### config.mk
export PLATFORM = ihp-sg13g2
export DESIGN_NAME = rgb2gray
export DESIGN_NICKNAME = d
export VERILOG_FILES = /design/src/rtl/rgb2gray.sv
export SDC_FILE = /design/constraint.sdc
export NUM_CORES = 1
export LEC_CHECK = 0
export ABC_AREA = 1
export BUFFER_PORTS_ARGS = -buffer_cell sg13g2_buf_1
export CAP_MARGIN = 20
export CORE_MARGIN = 30
export CORE_UTILIZATION = 30
export DETAILED_ROUTE_END_ITERATION = 8
export PLACE_DENSITY_LB_ADDON = 0.15
export SLEW_MARGIN = 15
export SYNTH_ARGS = -nofsm -noshare
export SYNTH_HDL_FRONTEND = slang
export SYNTH_SLANG_ARGS = --single-unit
### constraint.sdc
create_clock -name clk_i -period 1.7 [get_ports clk_i]
set_clock_uncertainty 0.15 [all_clocks]
set_input_delay 0.085 -clock clk_i [delete_from_list [all_inputs] [get_ports clk_i]]
set_output_delay 0.085 -clock clk_i [all_outputs]
set_load 0.05 [all_outputs]
### src/rtl/rgb2gray.sv
// rgb2gray: three-stage RGB to grey converter with valid/ready flow control.
// Define RGB2GRAY_ROUND_EN to round half up in S3 (default build truncates).
module rgb2gray #(
  parameter int ChannelWidth = 8,
  parameter int CoeffR = 77,
  parameter int CoeffG = 150,
  parameter int CoeffB = 29
) (
  input  logic                      clk_i,
  input  logic                      reset_ni,
  input  logic [3*ChannelWidth-1:0] data_i,
  input  logic                      valid_i,
  output logic                      ready_o,
  output logic                      valid_o,
  output logic [ChannelWidth-1:0]   data_o,
  input  logic                      ready_i
);

  localparam int W  = ChannelWidth;
  localparam int PW = W + 8;
  localparam int SW = W + 10;

  localparam logic [PW-1:0] KR = PW'(CoeffR);
  localparam logic [PW-1:0] KG = PW'(CoeffG);
  localparam logic [PW-1:0] KB = PW'(CoeffB);

  if (CoeffR + CoeffG + CoeffB > 256) begin : g_sum_chk
    $error("rgb2gray: CoeffR+CoeffG+CoeffB must be <= 256");
  end
  if (CoeffR > 255 || CoeffG > 255 || CoeffB > 255) begin : g_q08_chk
    $error("rgb2gray: each coefficient must fit in Q0.8");
  end

  logic [W-1:0]  ch_r;
  logic [W-1:0]  ch_g;
  logic [W-1:0]  ch_b;

  logic          v1;
  logic          v2;
  logic          v3;
  logic [PW-1:0] p_r;
  logic [PW-1:0] p_g;
  logic [PW-1:0] p_b;
  logic [SW-1:0] sum;

  logic          load1;
  logic          load2;
  logic          load3;
  logic          in_fire;

  logic [SW-1:0] sum_adj;
  logic [W+1:0]  scaled;
  logic [W-1:0]  y_next;

  assign ch_r = data_i[3*W-1:2*W];
  assign ch_g = data_i[2*W-1:W];
  assign ch_b = data_i[W-1:0];

  // A stage may load when empty or when its content moves on this cycle.
  assign load3   = !v3 || ready_i;
  assign load2   = !v2 || load3;
  assign load1   = !v1 || load2;
  assign ready_o = load1;
  assign in_fire = valid_i && load1;
  assign valid_o = v3;

`ifdef RGB2GRAY_ROUND_EN
  assign sum_adj = sum + SW'(128);
`else
  assign sum_adj = sum;
`endif

  // Drop the Q0.8 fraction and clamp anything above full scale.
  assign scaled = sum_adj[SW-1:8];
  assign y_next = (|scaled[W+1:W]) ? '1 : scaled[W-1:0];

  // S1: per-channel weighted products.
  always_ff @(posedge clk_i or negedge reset_ni) begin
    if (!reset_ni) begin
      v1  <= 1'b0;
      p_r <= '0;
      p_g <= '0;
      p_b <= '0;
    end else if (load1) begin
      v1 <= in_fire;
      if (in_fire) begin
        p_r <= PW'(ch_r) * KR;
        p_g <= PW'(ch_g) * KG;
        p_b <= PW'(ch_b) * KB;
      end
    end
  end

  // S2: sum of the three products.
  always_ff @(posedge clk_i or negedge reset_ni) begin
    if (!reset_ni) begin
      v2  <= 1'b0;
      sum <= '0;
    end else if (load2) begin
      v2 <= v1;
      if (v1) begin
        sum <= SW'(p_r) + SW'(p_g) + SW'(p_b);
      end
    end
  end

  // S3: scaled, saturated grey sample held until taken downstream.
  always_ff @(posedge clk_i or negedge reset_ni) begin
    if (!reset_ni) begin
      v3     <= 1'b0;
      data_o <= '0;
    end else if (load3) begin
      v3 <= v2;
      if (v2) begin
        data_o <= y_next;
      end
    end
  end

endmodule

# Yosys cells after proc, flatten, opt, wreduce, memory -nomap -nowiden
# Cells that the tools add are included.
[totals] wordCells=25 latchBits=0 memories=0 ram_bits=0 in_bits=28 mem_bits_ro=0 ff_bits=72
[classes] n_mul=3 magnitude_cmp=0 shifts=0 n_bitwise=0 eq_ne=0 addsub=2 mux=1 n_div=0 reduce_logical=11
[ops] cell="$mul 8x7->15 const B" n=2
[ops] cell="$add 17x13->18" n=1
[ops] cell="$add 15x16->17" n=1
[ops] cell="$mul 8x5->13 const B" n=1
[ops] cell="$mux 8" n=1
[ops] cell="$reduce_and 2->1" n=3
[ops] cell="$logic_not 1->1" n=3
[ops] cell="$logic_or 1x1->1" n=3
[ops] cell="$reduce_or 2->1" n=1
[ops] cell="$logic_and 1x1->1" n=1

# Longest topological paths before layout
# Gate-level depths: netlist of run 1.
[logic_depth] ltp_word=6 depth_mapped=24 mapped_depth_nobuf=24

# Worst setup path before layout of run 1
# Ideal clock, no wire load.
[synth_path] path_kind="input port to flip-flop" from="input port data_i[11]" to="register p_g[14]" setup_slack_ns=-0.049 required_time_ns=1.430 t_arrival_ns=1.479 setup_time_ns=0.120 cell_stages=17 path_cell_list="buf_8 xnor2_1 o21ai_1 xor2_1 xnor2_1 a21oi_2 nor2_1 nand2b_1 nor2b_2 nand2_1 and2_1 o21ai_1 nand2_2 nand2_2 nand2_1 nand3_1 nand2_1"
[synth_between] elab_chain_len=1
[synth_lines] element="start, declared" line_no="11" source="input logic [3*ChannelWidth-1:0] data_i,"
[synth_lines] element="$mul 8x7->15" line_no="88" source="p_g <= PW'(ch_g) * KG;"
[synth_lines] element="end signal, assigned" line_no="88"
[synth_lines] element="end, declared" line_no="42" source="logic [PW-1:0] p_g;"
# Every way passes these cells.
# A chain may end at the register's enable or synchronous reset.

# Final worst setup path of run 1
[layout_path] from="register p_r[2]" to="register sum[16]"
[layout_between] elab_chain_len=2
[layout_lines] element="start, declared" line_no="41" source="logic [PW-1:0] p_r;"
[layout_lines] element="start signal, assigned" line_no="87" source="p_r <= PW'(ch_r) * KR;"
[layout_lines] element="$add 15x16->17" line_no="102" source="sum <= SW'(p_r) + SW'(p_g) + SW'(p_b);"
[layout_lines] element="$add 17x13->18" line_no="102"
[layout_lines] element="end signal, assigned" line_no="102"
[layout_lines] element="end, declared" line_no="44" source="logic [SW-1:0] sum;"
# Every way passes these cells.

==> results of run 1 <==
registers in the layout, indices dropped and copies added (netlist names):
name     cells
v2           1
sum          9
p_g         15
p_b         13
p_r         15
valid_o      1
v1           1
data_o       8
cells in the final DEF (no fill, tap or decap), drive strengths merged, types with 38 or more instances in the layout:
master	instances
inv	115
nor2	101
xnor2	80
dfrbpq	63
nand2	158
xor2	45
o21ai	62
buf	354
a21oi	76
nand3	38
cell families (layout without fill, tap and decap cells):
kind of cell | count (synthesis) | after routing | synth area share
XOR/XNOR | 125 | 125 | 0.1741
buffers and inverters | 146 | 477 | 0.1034
flip-flops | 63 | 63 | 0.2961
AO/OA/AOI/OAI | 149 | 149 | 0.1347
multiplexers | 1 | 1 | 0.001741
AND/OR/NAND/NOR | 377 | 377 | 0.2900
cells in the mapped netlist:
library cell and number:
a21o_1 3, a21oi_1 71, a21oi_2 5, a22oi_1 8, and2_1 8, buf_1 14, buf_2 4, buf_4 3
buf_8 11, dfrbpq_1 63, inv_1 107, inv_2 6, inv_4 1, mux2_1 1, nand2_1 148, nand2_2 10
nand2b_1 32, nand2b_2 1, nand3_1 38, nand3b_1 3, nand4_1 1, nor2_1 99, nor2_2 2, nor2b_1 22
nor2b_2 2, nor3_1 5, o21ai_1 62, or2_1 5, or3_1 1, xnor2_1 80, xor2_1 45
final cells by class:
cell class,count,share of cell area
clock buffer,17,0.05504
clock inverter,1,0.0003998
inverter,114,0.04691
multi-input combinational,652,0.4687
sequential,63,0.2275
timing repair buffer,345,0.2015
repair_timing:
item                                   in CTS  in global routing
resized for setup                          14                 42
setup endpoints to repair                   5                 22
hold buffers                                8                  1
setup buffers                               1                 13
endpoints found under the hold margin      11                  1
pin swaps                                   5                 42
per-stage QoR:
stage                     cells  power [µW]  hold WS (ps)
after floorplan             861        5467         32.01
after global routing       1192        9403         12.99
after detailed placement   1154        6586         125.0
final                      1192        8696         12.32
after CTS                  1181        8656         9.792
after global placement     1154        6559         123.1
power breakdown:
group,switching [µW],internal (µW)
Combinational,2070,1840
Clock,535,1410
Sequential,206,2640
metal layers:
metal   wire length (µm)  part of all wire  global-route usage
Metal5                 0                 0                   0
Metal4                84            0.0043                   0
Metal3              8491              0.43             0.07447
Metal2             10970              0.56              0.1040
how the worst max path moves through the flow:
stage | from | end | depth (start not counted)
floorplan | data_i[11] | p_g[14]$_DFFE_PN0P_ | 17
global placement | data_i[20] | p_r[13]$_DFFE_PN0P_ | 18
detailed placement | data_i[20] | p_r[13]$_DFFE_PN0P_ | 18
CTS | p_r[3]$_DFFE_PN0P_ | sum[16]$_DFFE_PN0P_ | 18
global route | p_r[2]$_DFFE_PN0P_ | sum[16]$_DFFE_PN0P_ | 17
finish | p_r[2]$_DFFE_PN0P_ | sum[16]$_DFFE_PN0P_ | 17
worst reg2reg max path: stages (launching register included):
cell and delay (ps):
dfrbpq_2 220, nor2_2 50, o21ai_1 140, buf_1 100
nand3_1 80, nand2_2 50, nand2_2 50, nand2_2 30
nand2_2 50, nand2_2 40, nand2_2 50, o21ai_1 110
nand3_1 140, nand2_2 60, nand3_1 100, nand2_1 70
nand3_1 80, a22oi_1 70
==> impl_results.md, run 1 <==
- Cell row count: 49
- CP bufs+invs: 1
- Multi-input logic area: 6381 µm²
- Final setup vio count: 4
- Post-synth cell types: 31
- Largest net degree at the start of global routing: 17
- Vias in the first global route: between 5000 and 6000
- Fillers: roughly 2300
- P&R area growth vs syn: 30.62%
- Synth Instances: 861
- Port bufs: 37
- Clock root cell: buf_8
- Core Util, Final: 0.3957
- Setup WS post-layout: -53.38 ps
- Wire length per cell: around 16 µm
- Slew HR: 0.8864
- Layout Nets: approximately 1200
- Final Hold Fails: 0
- Leak: roughly 1.4 µW
- Pins over their slew limit: 0
- Number of synthesized register bits: 63
- DRC viols: 0
- Initial antenna violation count: 0
- Crit end category: flop
- Drt pass-1 iters: 4
- Fraction of layout cells with a size suffix above 1: 0.09060
- Cell taking the most area after synthesis: dfrbpq_1
- Slew at the pin with the worst max-slew slack: between 200 and 300 ps
- Final antenna diode count: 0
- CTS clk-pin slew, worst paths: about 30 ps
- Largest cells by area after synthesis: dfrbpq_1 (30%), xnor2_1 (11%), nand2_1 (10%), nor2_1 (6.9%), xor2_1 (6.3%)
- Clock sink count: 63
- Worst VDD drop: around 15 mV
- Placer Congestion: a little under 0.5
- Hold Crit Endpoint: p_r[1]$_DFFE_PN0P_
- Sequential fraction of the synthesis area: 0.2961
- RSZ-0062 raised after global routing: true
- Die area: a little over 60000 µm²
- Fin Setup TNS: -120.8 ps
- Worst path slowest cell: dfrbpq_2
- Max cap viols: 0
- Worst slack, placed: -246.7 ps
- Reg2Reg Setup Slack: -50 ps
- Well Taps: 0
- Hold/Removal Path Class: input pin to flop
- Setup crit start kind: flop
- RR Startpoint: p_r[2]$_DFFE_PN0P_
- CTS Buf Count: 17
- Failing checks: fanout limit, setup timing
- First-pass GRT wire length: between 30000 and 40000 µm
- Synth top area share: 0.2961
- Cell mode on critical path: nand2_2
- DP Area: 12380 µm²
- Initial core utilization: 0.3030
- Finished Cell Area: 13620 µm²
- CTS tree: done
- Worst path top cell family by delay: simple AND/OR/NAND/NOR gates
- Max Freq: ~0.57 GHz
- Syn Area/Cell: roughly 12 µm²
- Drt initial violations: around 140
- Outcome: complete, but fails checks
- Syn_nets: 889
- CP arrival: around 1800 ps
- Critical Path, Cell by Cell: nor2_2 > o21ai_1 > buf_1 > nand3_1 > nand2_2 > nand2_2 > nand2_2 > nand2_2 > nand2_2 > nand2_2 > o21ai_1 > nand3_1 > nand2_2 > nand3_1 > nand2_1 > nand3_1 > a22oi_1
- Hold Crit Depth: 4
- FF+latch area: 3097 µm²
- Placed wire-length estimate: ~16000 µm
- PwrDens: ~640 nW/µm²
- Die Height: roughly 250 µm
- Maximum clock path buffer count: 2
- Yosys warns: 1
- Core ar.: about 34000 µm²
- Clock Latency Late Sink: 290 ps
- Final ANT Viol Nets: 0
- I/O pin count: 38
- Final wirelength: approximately 20000 µm
- Overall Global Routing Usage: 0.04391
- GRT overflow: 0
- R2R Path End: sum[16]$_DFFE_PN0P_
- Die width: between 200 and 250 µm
- Max incr delay on CP: 220 ps
- Synth Cell Area: 10420 µm²
- Final min period: roughly 1800 ps
- CTS HTree Levels: 4
- Setup CP Type: flop to flop
- Via Count: ~5700
- Final Cycle Share: 1.031
- Worst endpoint required time: between 1500 and 2000 ps
- Reg2Reg Depth: 17
- Max-fanout violation count: 1
- DR vias/cell: 4.783
- Worst-path maximum fanout: 4
- Hold Crit Start: data_i[17]
(Power assumes the default switching activity.)
==> inputs of run 2 (changes only) <==
- BUFFER_PORTS_ARGS: -buffer_cell sg13g2_buf_1 -> not set
- CORE_UTILIZATION: 30 -> 40
- DONT_BUFFER_PORTS: not set -> 1
==> impl_results.md, run 2 (synthesis results as in run 1) <==
- Worst-path maximum fanout: 3 (-1)
- Worst slack, placed: -135.3 ps (+111.4 ps)
- Final Hold Fails: 0 (unchanged)
- Final wirelength: 18740 µm (-4.1%)
- Die width: 221.4 µm (-10%)
- Core ar.: 25530 µm² (-26%)
- RSZ-0062 raised after global routing: true
- Hold/Removal Path Class: input pin to flop
- CTS tree: done
- Most frequent cells in the layout: buf_1 (125), nand2_1 (118), inv_1 (102), nor2_1 (85), xnor2_1 (80)
- CTS HTree Levels: 4 (unchanged)
- Well Taps: 0 (unchanged)
- Vias in the first global route: 5523 (-7.0%)
- Outcome: complete, but fails checks
- Final Cycle Share: 1.027 (-0.004078)
- Critical Path, Cell by Cell: inv_1 > nand2_2 > nand3_1 > buf_2 > nand2_2 > or2_1 > nand2_2 > nand2_2 > nand2_2 > nand2_2 > nand2_2 > o21ai_1 > nand3_1 > nand2_2 > nand3_1 > nand2_1 > nand3_1 > a22oi_1
- Clock root cell: buf_8
- Slew at the pin with the worst max-slew slack: 377.7 ps (+92.95 ps)
- Final min period: 1746 ps (-6.932 ps)
- Crit end category: flop
- Placer Congestion: 0.4863 (+0.39%)
- P&R area growth vs syn: 20.50%
- Initial antenna violation count: 0 (unchanged)
- Top Registers: p_g (15), p_r (15), p_b (13)
- Overall Global Routing Usage: 0.05175 (+0.007842)
- Port bufs: 0 (-100%)
- Placed Cells incl. Taps: 944 (-18%)
- Setup WS post-layout: -46.45 ps (+6.932 ps)
- Pins over their slew limit: 0 (unchanged)
- I/O pin count: 38 (unchanged)
- Setup CP Type: flop to flop
- Clock Latency Late Sink: 300 ps (about the same)
- Final setup vio count: 3 (-1)
- Via Count: 5440 (-4.6%)
- Setup crit start kind: flop
- Commonest non-fill, non-tap cell in the layout: buf_1
- Initial core utilization: 0.4083 (+0.1054)
- Maximum clock path buffer count: 2 (unchanged)
- Die Height: 221.4 µm (-10%)
- CP arrival: 1760 ps (about the same)
- DP Area: 10870 µm² (-12%)
- Total Power: 8556 µW (-1.6%)
- CP bufs+invs: 2 (+1)
- Drt pass-1 iters: 4 (unchanged)
- Worst VDD drop: 14.98 mV (+1.7%)
- Die area: 49030 µm² (-19%)
- Failing checks: fanout limit, setup timing
- Leak: 0.8653 µW (-36%)
- Fin Setup TNS: -65.66 ps (+55.15 ps)
- Cell row count: 42 (-14%)
- Max Freq: 0.5726 GHz (+0.40%)
- Max incr delay on CP: 190 ps (-30 ps)
- Clock sink count: 63 (unchanged)
- Fraction of layout cells with a size suffix above 1: 0.1154 (+0.02478)
- Placed wire-length estimate: 14690 µm (-11%)
- Layout Nets: 1043 (-15%)
- Slew HR: 0.8494 (-0.03707)
- CTS Buf Count: 17 (unchanged)
- DRC viols: 0 (unchanged)
- Max-fanout violation count: 2 (+1)
- GRT overflow: 0 (unchanged)
- CTS clk-pin slew, worst paths: 30 ps (about the same)
- Reg2Reg Setup Slack: -50 ps (about the same)
- Worst path top cell family by delay: simple AND/OR/NAND/NOR gates
- Drt initial violations: 216 (+59%)
- First-pass GRT wire length: 30840 µm (-5.4%)
- Final ANT Viol Nets: 0 (unchanged)
- Worst endpoint required time: 1720 ps (about the same)
- Wire length per cell: 18.48 µm (+13%)
- Final antenna diode count: 0 (unchanged)
- Largest net degree at the start of global routing: 64 (+47)
- DR vias/cell: 5.365 (+12%)
- Finished Cell Area: 12560 µm² (-7.7%)
- Final non-filler cell total: 1014 (-15%)
- Cell mode on critical path: nand2_2
- PwrDens: 681.1 nW/µm² (+6.6%)
- Worst path slowest cell: dfrbpq_2
- Max cap viols: 0 (unchanged)
[run 2: changes by cell type in the layout (fill, tap and decap cells not counted), moves of 5 or more]
| cell | previous run | this run |
|---|---|---|
| nor2_1 | 95 | 85 |
| dlygate4sd2_1 | 0 | 6 |
| inv_2 | 7 | 12 |
| dlygate4sd3_1 | 8 | 28 |
| buf_2 | 20 | 3 |
| inv_1 | 107 | 102 |
| buf_1 | 313 | 125 |
| nor2_2 | 6 | 16 |
[run 2: per-stage QoR]
step / util / hold WS, ps
2_1_floorplan: - / 32.01
3_3_place_gp: 0.4258 / 54.77
3_5_place_dp: 0.4258 / 49.31
4_1_cts: 0.4779 / -233.8
5_1_grt: 0.4920 / 32.17
6_report: 0.4920 / 0.7062
[run 2: layout make-up]
class | count | area (µm²)
fill | 1647 | 12970
sequential | 63 | 3101
clock buffer | 17 | 749.3
timing repair buffer | 167 | 1600
inverter | 114 | 647.7
clock inverter | 1 | 5.443
multi-input combinational | 652 | 6457
[run 2: power breakdown]
| part | switching (µW) | internal (µW) |
|---|---|---|
| registers | 333 | 2640 |
| logic | 1910 | 1710 |
| clock network | 548 | 1410 |
| total | 2790 | 5760 |
[run 2: metal layers]
layer   routed length (µm)  share of wire  vias to the layer above  track usage
Metal4                 302          0.016                        0            0
Metal5                   0              0                        -            0
Metal2               10460           0.56                     2339       0.1291
Metal3                7969           0.43                       61      0.08266
Metal1                   -              -                     3040            -
[run 2: final timing paths]
| check | from | end | cells after the start |
|---|---|---|---|
| min in group asynchronous | reset_ni | v2$_DFFE_PN0P_ | 2 |
| worst min-delay path | data_i[3] | p_b[4]$_DFFE_PN0P_ | 5 |
| worst max-delay path | p_r[3]$_DFFE_PN0P_ | sum[16]$_DFFE_PN0P_ | 18 |
| worst max register to register | p_r[3]$_DFFE_PN0P_ | sum[16]$_DFFE_PN0P_ | 18 |
| worst min register to register | sum[15]$_DFFE_PN0P_ | sum[15]$_DFFE_PN0P_ | 2 |
| max in group asynchronous | reset_ni | p_g[7]$_DFFE_PN0P_ | 2 |
[run 2: worst min-delay path: stages]
cell	delay, ps
xnor2_1	90
a21oi_2	70
inv_2	40
xnor2_1	80
a21oi_1	50
[run 2: what timing repair did]
item,in CTS,in global routing
hold buffers,33,2
setup buffers,0,17
setup endpoints to repair,3,27
resized for setup,13,58
hold endpoints to repair,87,63
pin swaps,3,38
==> inputs of run 3 (changes only) <==
--- a/config.mk
+++ b/config.mk
@@ -14,3 +14,2 @@
 export PLACE_DENSITY_LB_ADDON = 0.15
-export SLEW_MARGIN = 15
 export SYNTH_ARGS = -nofsm -noshare
==> constraint.sdc (replaced) <==
create_clock -name clk_i -period 1.7 [get_ports clk_i]
set_clock_uncertainty 0.15 [all_clocks]
set_input_delay 0.34 -clock clk_i [delete_from_list [all_inputs] [get_ports clk_i]]
set_output_delay 0.34 -clock clk_i [all_outputs]
set_load 0.05 [all_outputs]
==> impl_results.md, run 3 (synthesis results as in run 1) <==
- Outcome: complete, but fails checks
- Failing checks: fanout limit, setup timing
- CTS tree: done
- First-pass GRT wire length: 32210 µm (+4.4%)
- Die width: 221.4 µm (unchanged)
- Clock root cell: buf_8
- Reg2Reg Depth: 18 (unchanged)
- Cell mode on critical path: nand3_1
- DRC viols: 0 (unchanged)
- WHS: 4.987 ps (+4.281 ps)
- Clock Latency Late Sink: 290 ps (about the same)
- Slew HR: 0.8768 (+0.02742)
- Final Hold Fails: 0 (unchanged)
- Wire length per cell: 17.74 µm (-4.0%)
- Top Registers: p_g (15), p_r (15), p_b (13)
- Final non-filler cell total: 1108 (+9.3%)
- Max Freq: 0.5627 GHz (-1.7%)
- Initial antenna violation count: 0 (unchanged)
- RR Startpoint: p_g[1]$_DFFE_PN0P_
- Metal3 Resource Use GR: 0.08407 (+0.001411)
- Drt pass-1 iters: 5 (+1)
- Placed Cells incl. Taps: 1053 (+12%)
- Critical Path, Cell by Cell: inv_2 > nand2_2 > nand3_1 > nor2b_2 > nand3_1 > xor2_1 > xnor2_1 > nand2b_2 > nand2_2 > inv_2 > nand3_1 > nand3_1 > nand2_1 > nand2_2 > nand3_1 > and2_1 > nand3_1 > nand2_1
- DR vias/cell: 5.157 (-3.9%)
- Overall Global Routing Usage: 0.05420 (+0.002451)
- GRT overflow: 0 (unchanged)
- Max incr delay on CP: 180 ps (about the same)
- Worst endpoint required time: 1730 ps (about the same)
- Core ar.: 25530 µm² (unchanged)
- R2R Path End: sum[16]$_DFFE_PN0P_
- Slew at the pin with the worst max-slew slack: 308.9 ps (-68.76 ps)
- Reg2Reg Setup Slack: -60 ps (about the same)
- Max cap viols: 0 (unchanged)
- Worst path slowest cell: xor2_1
- I/O pin count: 38 (unchanged)
- Leak: 0.8492 µW (-1.9%)
- Placer Congestion: 0.4783 (-1.6%)
- Worst VDD drop: 30.96 mV (+110%)
- CP arrival: 1800 ps (+40 ps)
- Crit path launch: data_i[19]
- CTS clk-pin slew, worst paths: 30 ps (about the same)
- Setup CP Type: input pin to flop
- CTS Buf Count: 17 (unchanged)
- P&R area growth vs syn: 24.28%
- GR Layer Usage Metal4: 0 (unchanged)
- Final ANT Viol Nets: 0 (unchanged)
- DP Area: 11700 µm² (+7.6%)
- Crit end category: flop
- Port bufs: 0 (unchanged)
- Setup crit start kind: input pin
- Max-fanout violation count: 1 (-1)
- Clock sink count: 63 (unchanged)
- Maximum clock path buffer count: 2 (unchanged)
- Drt initial violations: 154 (-29%)
- PwrDens: 676.0 nW/µm² (-0.75%)
- Well Taps: 0 (unchanged)
- RSZ-0062 raised after global routing: true
- Die Height: 221.4 µm (unchanged)
- Commonest non-fill, non-tap cell in the layout: buf_1
- Worst-path maximum fanout: 5 (+2)
- Fraction of layout cells with a size suffix above 1: 0.1164 (+0.001041)
- CTS HTree Levels: 4 (unchanged)
- Busiest grt layer: Metal2
- Final antenna diode count: 0 (unchanged)
- Finished Cell Area: 12950 µm² (+3.1%)
- Layout Nets: 1137 (+9.0%)
- Cell row count: 42 (unchanged)
- Largest net degree at the start of global routing: 64 (unchanged)
- Vias in the first global route: 5639 (+2.1%)
- Final setup vio count: 15 (+12)
- Final wirelength: 19660 µm (+4.9%)
- Die area: 49030 µm² (unchanged)
- Placed wire-length estimate: 15610 µm (+6.3%)
- Worst Setup EP: p_r[13]$_DFFE_PN0P_
- Final Cycle Share: 1.045 (+0.01814)
- Metal2 usage: 0.1384 (+0.009285)
- Pins over their slew limit: 0 (unchanged)
- Initial core utilization: 0.4083 (unchanged)
- Hold/Removal Path Class: input pin to asynchronous set/reset pin
- Via Count: 5714 (+5.0%)
- Final min period: 1777 ps (+30.85 ps)
- Setup WS post-layout: -77.30 ps (-30.85 ps)
- Total Power: 8757 µW (+2.4%)
- Most frequent cells in the layout: buf_1 (245), nand2_1 (109), inv_1 (104), nor2_1 (87), xnor2_1 (80)
-- run 3: critical path, delay by kind of cell --
family	cells	cell delay, ps
AND/OR/NAND/NOR	14	1050
buffers and inverters	2	60
XOR/XNOR	2	340
-- run 3: how the worst min path moves through the flow --
stage / from / to / slack, ps / depth (start not counted)
floorplan: sum[15]$_DFFE_PN0P_ / sum[15]$_DFFE_PN0P_ / 120 / 2
global placement: sum[15]$_DFFE_PN0P_ / sum[15]$_DFFE_PN0P_ / 140 / 2
finish: reset_ni / sum[16]$_DFFE_PN0P_ / 5 / 0
global route: reset_ni / sum[15]$_DFFE_PN0P_ / 6 / 0
CTS: data_i[1] / p_b[1]$_DFFE_PN0P_ / 8 / 2
detailed placement: v1$_DFFE_PN0P_ / v2$_DFFE_PN0P_ / 140 / 2
-- run 3: through the flow --
stage	setup TNS [ps]	util	setup slack [ps]
floorplan	-3272	-	-293.6
global placement	-4289	0.4583	-264.4
detailed placement	-5863	0.4583	-349.2
CTS	-241.4	0.4959	-87.52
global route	-3334	0.5075	-270.6
finish	-527.4	0.5075	-77.30
-- run 3: per-layer routing --
layer / routed length [µm] / vias to the layer above
Metal5: 0 / -
Metal4: 358 / 0
Metal3: 7819 / 68
Metal2: 11480 / 2418
Metal1: - / 3228
-- run 3: what timing repair did --
action / CTS / global route
setup buffers: 15 / 31
pin swaps: 23 / 56
setup endpoints to repair: 10 / 26
hold buffers: 1 / 0
hold endpoints to repair: 1 / 0
gates resized for setup: 25 / 39
-- run 3: cell type report --
cell class	instances	area [µm²]
Sequential cell	63	3095
Fill cell	1576	12570
Clock buffer	17	749.3
Clock inverter	1	5.443
Inverter	114	658.6
Timing Repair Buffer	261	1950
Multi-Input combinational cell	652	6496
-- run 3: report_power, final --
group | switching [µW] | total [µW] | internal (µW)
clock | 533 | 1940 | 1410
combinational | 2000 | 3850 | 1850
sequential | 331 | 2970 | 2640
total | 2860 | 8760 | 5890
